===== config.mk =====
export PLATFORM = asap7
export DESIGN_NAME = regfile_wb_sink
export DESIGN_NICKNAME = d
export VERILOG_FILES = /design/src/rtl/regfile_wb_sink.sv
export SDC_FILE = /design/constraint.sdc
export NUM_CORES = 1
export LEC_CHECK = 0
export BUFFER_PORTS_ARGS = -buffer_cell BUFx2_ASAP7_75t_R
export CAP_MARGIN = 20
export CORE_MARGIN = 0.5
export CORE_UTILIZATION = 40
export CORNER = TC
export CTS_BUF_LIST = BUFx4_ASAP7_75t_R BUFx8_ASAP7_75t_R BUFx16f_ASAP7_75t_R
export DETAILED_ROUTE_END_ITERATION = 16
export PLACE_DENSITY = 0.61
export SLEW_MARGIN = 20
export SYNTH_ARGS = -nofsm -noshare
export SYNTH_HDL_FRONTEND = slang
export SYNTH_SLANG_ARGS = --single-unit

===== constraint.sdc =====
# times in ps, capacitances in fF
create_clock -name clk -period 350 [get_ports clk]
set_clock_uncertainty 15 [all_clocks]
set_input_delay 0 -clock clk [delete_from_list [all_inputs] [get_ports clk]]
set_output_delay 0 -clock clk [all_outputs]
set_load 3 [all_outputs]

===== src/rtl/regfile_wb_sink.sv =====
`default_nettype none
// ============================================================================
// Module      : regfile_wb_sink
// Description : Write-back register file with two combinational read ports and
//               a post-reset clear sweep (RAM-style storage, r0 hardwired to 0).
//               Optional write-to-read forwarding under macro REGFILE_BYPASS_EN.
// Revision    : 1.0 - initial release
// ============================================================================
module regfile_wb_sink #(
  parameter int DATA_W = 32,
  parameter int ADDR_W = 5
) (
  input  logic              clk,
  input  logic              rst,
  input  logic              RegWr,
  input  logic [ADDR_W-1:0] Rw,
  input  logic [DATA_W-1:0] busW,
  input  logic [ADDR_W-1:0] Ra,
  input  logic [ADDR_W-1:0] Rb,
  output logic [DATA_W-1:0] busA,
  output logic [DATA_W-1:0] busB,
  output logic              ready
);

  localparam int NREG = 2 ** ADDR_W;

  localparam logic [0:0] c_state_clear = 1'b0;
  localparam logic [0:0] c_state_run   = 1'b1;

  localparam logic [ADDR_W-1:0] c_idx_first = ADDR_W'(1);
  localparam logic [ADDR_W-1:0] c_idx_last  = ADDR_W'(NREG - 1);

  logic [0:0]        r_state;
  logic [ADDR_W-1:0] r_idx;
  logic              r_ready;
  logic [DATA_W-1:0] r_mem [NREG];

  logic              w_we;
  logic [ADDR_W-1:0] w_waddr;
  logic [DATA_W-1:0] w_wdata;
  logic              w_run;
  logic              w_wr_live;

  assign w_run     = (r_state == c_state_run);
  assign w_wr_live = w_run && RegWr && (Rw != '0);

  always_ff @(posedge clk) begin
    if (rst) begin
      r_state <= c_state_clear;
      r_idx   <= c_idx_first;
      r_ready <= 1'b0;
    end else begin
      // ready lags the state by one edge so it rises after the last clear write
      r_ready <= w_run;
      if (r_state == c_state_clear) begin
        if (r_idx == c_idx_last) begin
          r_state <= c_state_run;
        end else begin
          r_idx <= r_idx + ADDR_W'(1);
        end
      end
    end
  end

  // Single shared write port: the sweep and the write-back bus never overlap
  always_comb begin
    w_we    = 1'b0;
    w_waddr = Rw;
    w_wdata = busW;
    if (!rst) begin
      if (r_state == c_state_clear) begin
        w_we    = 1'b1;
        w_waddr = r_idx;
        w_wdata = '0;
      end else begin
        w_we = w_wr_live;
      end
    end
  end

  always_ff @(posedge clk) begin
    if (w_we) begin
      r_mem[w_waddr] <= w_wdata;
    end
  end

  always_comb begin
    busA = '0;
    if (w_run && (Ra != '0)) begin
`ifdef REGFILE_BYPASS_EN
      if (w_wr_live && (Ra == Rw)) begin
        busA = busW;
      end else begin
        busA = r_mem[Ra];
      end
`else
      busA = r_mem[Ra];
`endif
    end
  end

  always_comb begin
    busB = '0;
    if (w_run && (Rb != '0)) begin
`ifdef REGFILE_BYPASS_EN
      if (w_wr_live && (Rb == Rw)) begin
        busB = busW;
      end else begin
        busB = r_mem[Rb];
      end
`else
      busB = r_mem[Rb];
`endif
    end
  end

  assign ready = r_ready;

endmodule
`default_nettype wire


==> run metrics, run 1 <==
DRC violations left 0; Psw 3.98 mW; startpoint types register; RSZ-0062 raised after global routing yes; Die ar. 2290 um^2; setup ws final -58.1 ps; routed length per instance 3.58 um; Clock Tree Buf Depth 3; CP Max Fanout 40; Worst-Margin Slew 176 ps; Ys Warns 1; largest net degree at the start of global routing 68; IO Port Bufs 114; Initial Util 0.402; Reg2Reg Depth 9; Yosys cell types 36; Total GRT Usage 0.140; vias in the first global route 57864; Post-DP HPWL 18300 um; Comb pwr share 0.312; setup total negative slack -27725 ps; Clock Power Share 0.213; worst hold path depth 7; core area 2190 um^2; relative slew slack 0.451; CTS tree done; Layout Nets 7596; Clock Pin Slew Worst Setup and Hold Paths 18 ps; Die Wd 47.9 um; final max-slew violation count 0; Sw Share 0.302; share of cells above drive strength 1 0.384; H-tree depth 2; final setup fails 1044; global route total overflow 0; fin crit period 408 ps; Die Ht 47.9 um; diode count 0; Cell Int Power 9.19 mW; Post-synth ARST share 0; hold slack 13.9 ps; final hold violation count 0; first-pass GRT wire length 38100 um; CTS Root Cell BUFx16f; dominant synthesized flop cell DFFHQNx1; Max IR drop VDD 6.15 mV; power share of the sequential group 0.475; final wirelength 28700 um; Reg area 301 um^2; global placement routability congestion 0.612; leading cell type in the layout, fill and taps excluded NAND2x1; critical path class register to register; Via density 8.89; Max Cap Viol 0; Hold Path Class input port to register; Worst-Skew Late Latency 99 ps; area of the multi-input gates 489 um^2; synthesized cell area 879 um^2; commonest non-fill, non-tap cells in the layout 1387 x NAND2x1, 1031 x DFFHQNx1, 949 x OA211x2, 726 x AO21x1, 591 x OA21x2; Final period util 1.17; Synth Register Bits 1031; r2r setup slk -58 ps; Area growth syn-to-layout 9.21%; failing checks setup timing; Required @ worst endpoint 414 ps; DR vias 71390; I/O pin total 115; syn avg cell area 0.120 um^2; # clock sinks 1031; Fill cells 10590; P per Cell Area 13700 nW/um^2; Syn Nets 7358; sequential share of the synthesized area 0.342; Max Clock Freq 2450 MHz; outcome finished, violations left; leakage 905 nW; Placement Rows 173; Iter 0 DRT Violations 1966; Worst Path Arrival 472 ps; Critical Path Sink Type register; Initial DRT Pass Iterations 6; synthesized instance count 7308; number of CTS-inserted buffers 59; Routed Antenna Nets 0
-- power by group through the flow --
stage / clock network, mW / logic, mW / registers [mW]
after floorplan: 0 / 3.52 / 6.25
after global placement: 0 / 3.82 / 6.36
after detailed placement: 0 / 3.86 / 6.36
after CTS: 2.80 / 3.99 / 6.24
after global routing: 2.91 / 4.26 / 6.32
final: 2.80 / 4.10 / 6.26
-- worst max-delay path, cell delays in order, from the launching register on --
cell,delay [ps]
DFFHQNx1,65
INVx3,18
BUFx6f,25
OR4x1,38
AND2x2,26
BUFx3,19
OR5x1,60
BUFx12,43
NAND2x1,27
OA21x2,25
-- layer usage --
layer  global-route usage  vias to the layer above  routed length (um)
M7                      0                        -                   0
M6                      0                        0                  20
M4                 0.0398                      492                4150
M1                      -                    25334                   -
M2                  0.341                    39676               10300
M3                  0.277                     5873               13400
M5                 0.0214                       15                 822
-- final cells by class --
type / instances / share of cell area
Inverter: 540 / 0.0249
Clock buffer: 83 / 0.0247
Tap cell: 433 / 0.0132
Multi-Input combinational cell: 4997 / 0.509
Sequential cell: 1031 / 0.313
Clock inverter: 25 / 0.00277
Timing Repair Buffer: 917 / 0.112
-- flip-flops by register name, indices dropped and copies added, names as in the netlist --
name / count
r_mem: 1024
r_idx: 5
r_state: 1
ready: 1
-- logic make-up after synthesis --
logic type,count (synthesis),share of synthesized area
flops,1031,0.342
buf+inv,1284,0.109
compound gates,2415,0.291
simple gates,2577,0.258
xor+xnor,1,0.000183
-- path summary, 6_finish.rpt --
check,from,to
max reg2reg,r_state,r_mem[12][0]
min reg2reg,r_mem[0][3],r_mem[0][3]
min,busW[19],r_mem[19][19]
max,r_state,r_mem[12][0]
-- Yosys cell counts (all sizes together), types with 11 or more instances --
master  number  share of area
OR5         16         0.0021
OA33        60          0.010
OR3        309          0.031
OA211      949           0.13
NOR2       587          0.058
NAND2     1442           0.14
OA22        17         0.0028
OR4         11         0.0013
AO21       733          0.073
OR2         24         0.0024
INV        540          0.027
AO33        30         0.0050
AND2       108          0.011
AND3        60         0.0060
DFFHQN    1031           0.34
AND4        20         0.0023
BUF        744          0.082
OA21       591          0.069
-- metrics by stage --
stage	cells	utilization	setup WS, ps	power (mW)	instance area [um^2]
final	8026	0.439	-58.1	13.2	959
after global routing	8026	0.439	-58.0	13.5	959
after CTS	7935	0.430	-53.8	13.0	940
after detailed placement	7612	0.407	-18.2	10.2	889
after global placement	7612	0.407	-13.7	10.2	889
after floorplan	7308	-	19.0	9.77	879
-- repair_timing --
item | in CTS | in global routing
pin swaps | 52 | 58
endpoints found under the setup margin | 778 | 1031
cloned | 10 | 28
endpoints found under the hold margin | 999 | 0
hold buffers | 135 | 0
gates resized for setup | 194 | 189
setup buffers | 71 | 66
Note: power is estimated with default switching activity, not from simulation.
==> run 2, diff against run 1 <==
- ABC_AREA: default -> 1
==> run 2 against run 1 <==
Effect of this change:
- the flow still finishes with violations (setup timing)
- via count up 27%
- core utilization up 1.7 points
- global-route usage up 1.2 points
- clock power up 3%
- clock-buffer cell count up 11
- register-to-register slack worse by 4 ps
- synthesized cell count up 28%
- area after synthesis up 28%
- critical endpoint is now r_mem[21][17]
- largest power group unchanged
==> run metrics, run 2 <==
Required @ worst endpoint 420 ps (+7 ps); I/O pin total 115 (unchanged); Largest regs r_mem (1024), r_idx (5); number of CTS-inserted buffers 61 (+3.4%); CTS tree done; critical path cell sequence BUFx3 > NAND2x2 > BUFx6f > OAI21x1 > BUFx6f > BUFx4f > NOR3x2 > BUFx3 > BUFx10 > NAND3x1 > NAND2x1; sequential share of the synthesized area 0.268 (-0.0742); fin crit period 412 ps (+4.17 ps); startpoint types register; Sw Share 0.365 (+0.0629); Worst-Margin Slew 228 ps (+52.2 ps); vias in the first global route 75849 (+31%); Comb pwr share 0.346 (+0.034); Post-DP HPWL 24400 um (+33%); Via density 8.74 (-1.8%); share of cells above drive strength 1 0.201 (-0.183); first-pass GRT wire length 52300 um (+37%); DP Cell Count 9857 (+29%); Layout Cells excl Fill 10361 (+29%); core area 2800 um^2 (+28%); leakage 1180 nW (+31%); synthesized cell area 1120 um^2 (+28%); Clock Tree Buf Depth 3 (unchanged); Post-synth ARST share 0 (unchanged); Die ar. 2910 um^2 (+27%); Worst-Skew Late Latency 100 ps (about the same); Die Ht 54.0 um (+13%); CP Max Fanout 22 (-45%); Hold Path Class input port to register; outcome finished, violations left; final max-slew violation count 0 (unchanged); routed length per instance 3.73 um (+4.3%); largest net degree at the start of global routing 84 (+24%); syn avg cell area 0.120 um^2 (about the same); Clock Pin Slew Worst Setup and Hold Paths 17 ps (about the same); critical path class register to register; Psw 4.46 mW (+12%); Initial Util 0.401 (-0.00112); DR vias 90524 (+27%); final wirelength 38700 um (+35%); final setup fails 1078 (+3.3%); leading area contributor after synthesis DFFHQNx1; synth cell count leaders 2148 x OAI21x1, 1056 x INVx1, 1031 x DFFHQNx1; power share of the sequential group 0.417 (-0.058); Biggest register r_mem; Yosys cell types 30 (-17%); P per Cell Area 9560 nW/um^2 (-30%); setup total negative slack -27416 ps (+309 ps); Max Clock Freq 2430 MHz (-1.0%); Max Cap Viol 0 (unchanged); Max IR drop VDD 6.38 mV (+3.6%); Syn Nets 9392 (+28%); Power Total 12.2 mW (-7.3%); relative slew slack 0.288 (-0.163); diode count 0 (unchanged); count leader, synth OAI21x1; Die Wd 54.0 um (+13%); Cell Int Power 7.75 mW (-16%); Placement Rows 196 (+13%); Critical Path Sink Type register; CP peak stage delay 56 ps (-9 ps); commonest non-fill, non-tap cells in the layout 2148 x OAI21x1, 1041 x INVx1, 1031 x DFFHQNx1, 895 x NAND2x1, 813 x NOR2x1; Layout Nets 9768 (+29%); global placement routability congestion 0.592 (-3.3%); Total GRT Usage 0.152 (+0.0124); share of the synthesized area in the top cell type 0.268 (-0.0742); Fill cells 13519 (+28%); setup ws final -62.3 ps (-4.17 ps); global route total overflow 0 (unchanged); DRC violations left 0 (unchanged); leading cell type in the layout, fill and taps excluded OAI21x1; Largest register FFs 1024 (unchanged); IO Port Bufs 114 (unchanged); largest cells by area after synthesis DFFHQNx1 27%, OAI21x1 22%, AOI21x1 7.6%, NAND2x1 7.0%, NAND3x1 6.9%; RSZ-0062 raised after global routing yes; synthesized instance count 9342 (+28%); Ys Warns 1 (unchanged); Clock Power Share 0.237 (+0.024); H-tree depth 2 (unchanged); Reg area 301 um^2 (unchanged); Final period util 1.18 (+0.0119); # clock sinks 1031 (unchanged); CTS Root Cell BUFx16f; Initial DRT Pass Iterations 6 (unchanged); Crit-path slowest cell DFFHQNx1; Routed Antenna Nets 0 (unchanged); Worst Path Arrival 483 ps (+11 ps); Synth Register Bits 1031 (unchanged); Iter 0 DRT Violations 1316 (-33%); area of the multi-input gates 708 um^2 (+45%); dominant synthesized flop cell DFFHQNx1; Area growth syn-to-layout 13.8%; final hold violation count 0 (unchanged); failing checks setup timing
-- run 2: area by class of cell --
cell class	instances	share of cell area
inverter	1067	0.0378
sequential	1031	0.235
tap	590	0.0135
timing repair inverter	2	0.000491
timing repair buffer	1235	0.138
clock buffer	94	0.0195
multi-input combinational	6320	0.554
clock inverter	22	0.00142
-- run 2: final timing paths --
| check | from | end | slack [ps] | cells past startpoint |
|---|---|---|---|---|
| worst max-delay path | r_state | r_mem[21][17] | -62 | 11 |
| worst max register to register | r_state | r_mem[21][17] | -62 | 11 |
| worst min-delay path | busW[29] | r_mem[3][29] | 11 | 6 |
| worst min register to register | r_mem[0][19] | r_mem[0][19] | 39 | 1 |
-- run 2: logic make-up after synthesis --
logic type / synth area share
compound gates: 0.370
simple gates: 0.253
buf+inv: 0.109
flops: 0.268
-- run 2: layer usage --
layer	global-route usage	vias up	wire length [um]	share of wire
M2	0.350	51536	13100	0.34
M4	0.0461	585	5560	0.14
M6	0	0	7	0.00018
M1	-	31174	-	-
M7	0	-	0	0
M5	0.0234	5	951	0.025
M3	0.317	7224	19100	0.49
-- run 2: power groups by stage --
stage | Sequential, mW | Combinational, mW | Clock (mW)
floorplan | 5.15 | 3.32 | 0
global placement | 5.20 | 3.86 | 0
detailed placement | 5.21 | 3.90 | 0
CTS | 5.09 | 4.07 | 2.88
global route | 5.12 | 4.39 | 2.98
finish | 5.09 | 4.22 | 2.89
-- run 2: timing repair --
action / 4_1_cts / 5_1_grt
resized for setup: 389 / 290
setup endpoints to repair: 1076 / 1086
setup buffers: 95 / 103
pin swaps: 72 / 96
hold buffers: 110 / 0
endpoints found under the hold margin: 982 / 0
cloned: 52 / 42
-- run 2: metrics by stage --
step / util / setup WS (ps) / hold WS [ps] / instance area, um^2
2_1_floorplan: - / -3.23 / -19.5 / 1120
6_report: 0.456 / -62.3 / 11.2 / 1280
5_1_grt: 0.456 / -60.2 / 8.86 / 1280
3_3_place_gp: 0.417 / -33.8 / 16.7 / 1170
4_1_cts: 0.444 / -45.2 / 0.300 / 1240
3_5_place_dp: 0.417 / -35.6 / 16.4 / 1170
-- run 2: worst max-delay path, delay by kind of cell, from the launching register on --
kind / cells / cell delay, ps
AND/OR/NAND/NOR: 4 / 94
AO/OA/AOI/OAI: 1 / 38
buffers and inverters: 6 / 143
flip-flops: 1 / 56
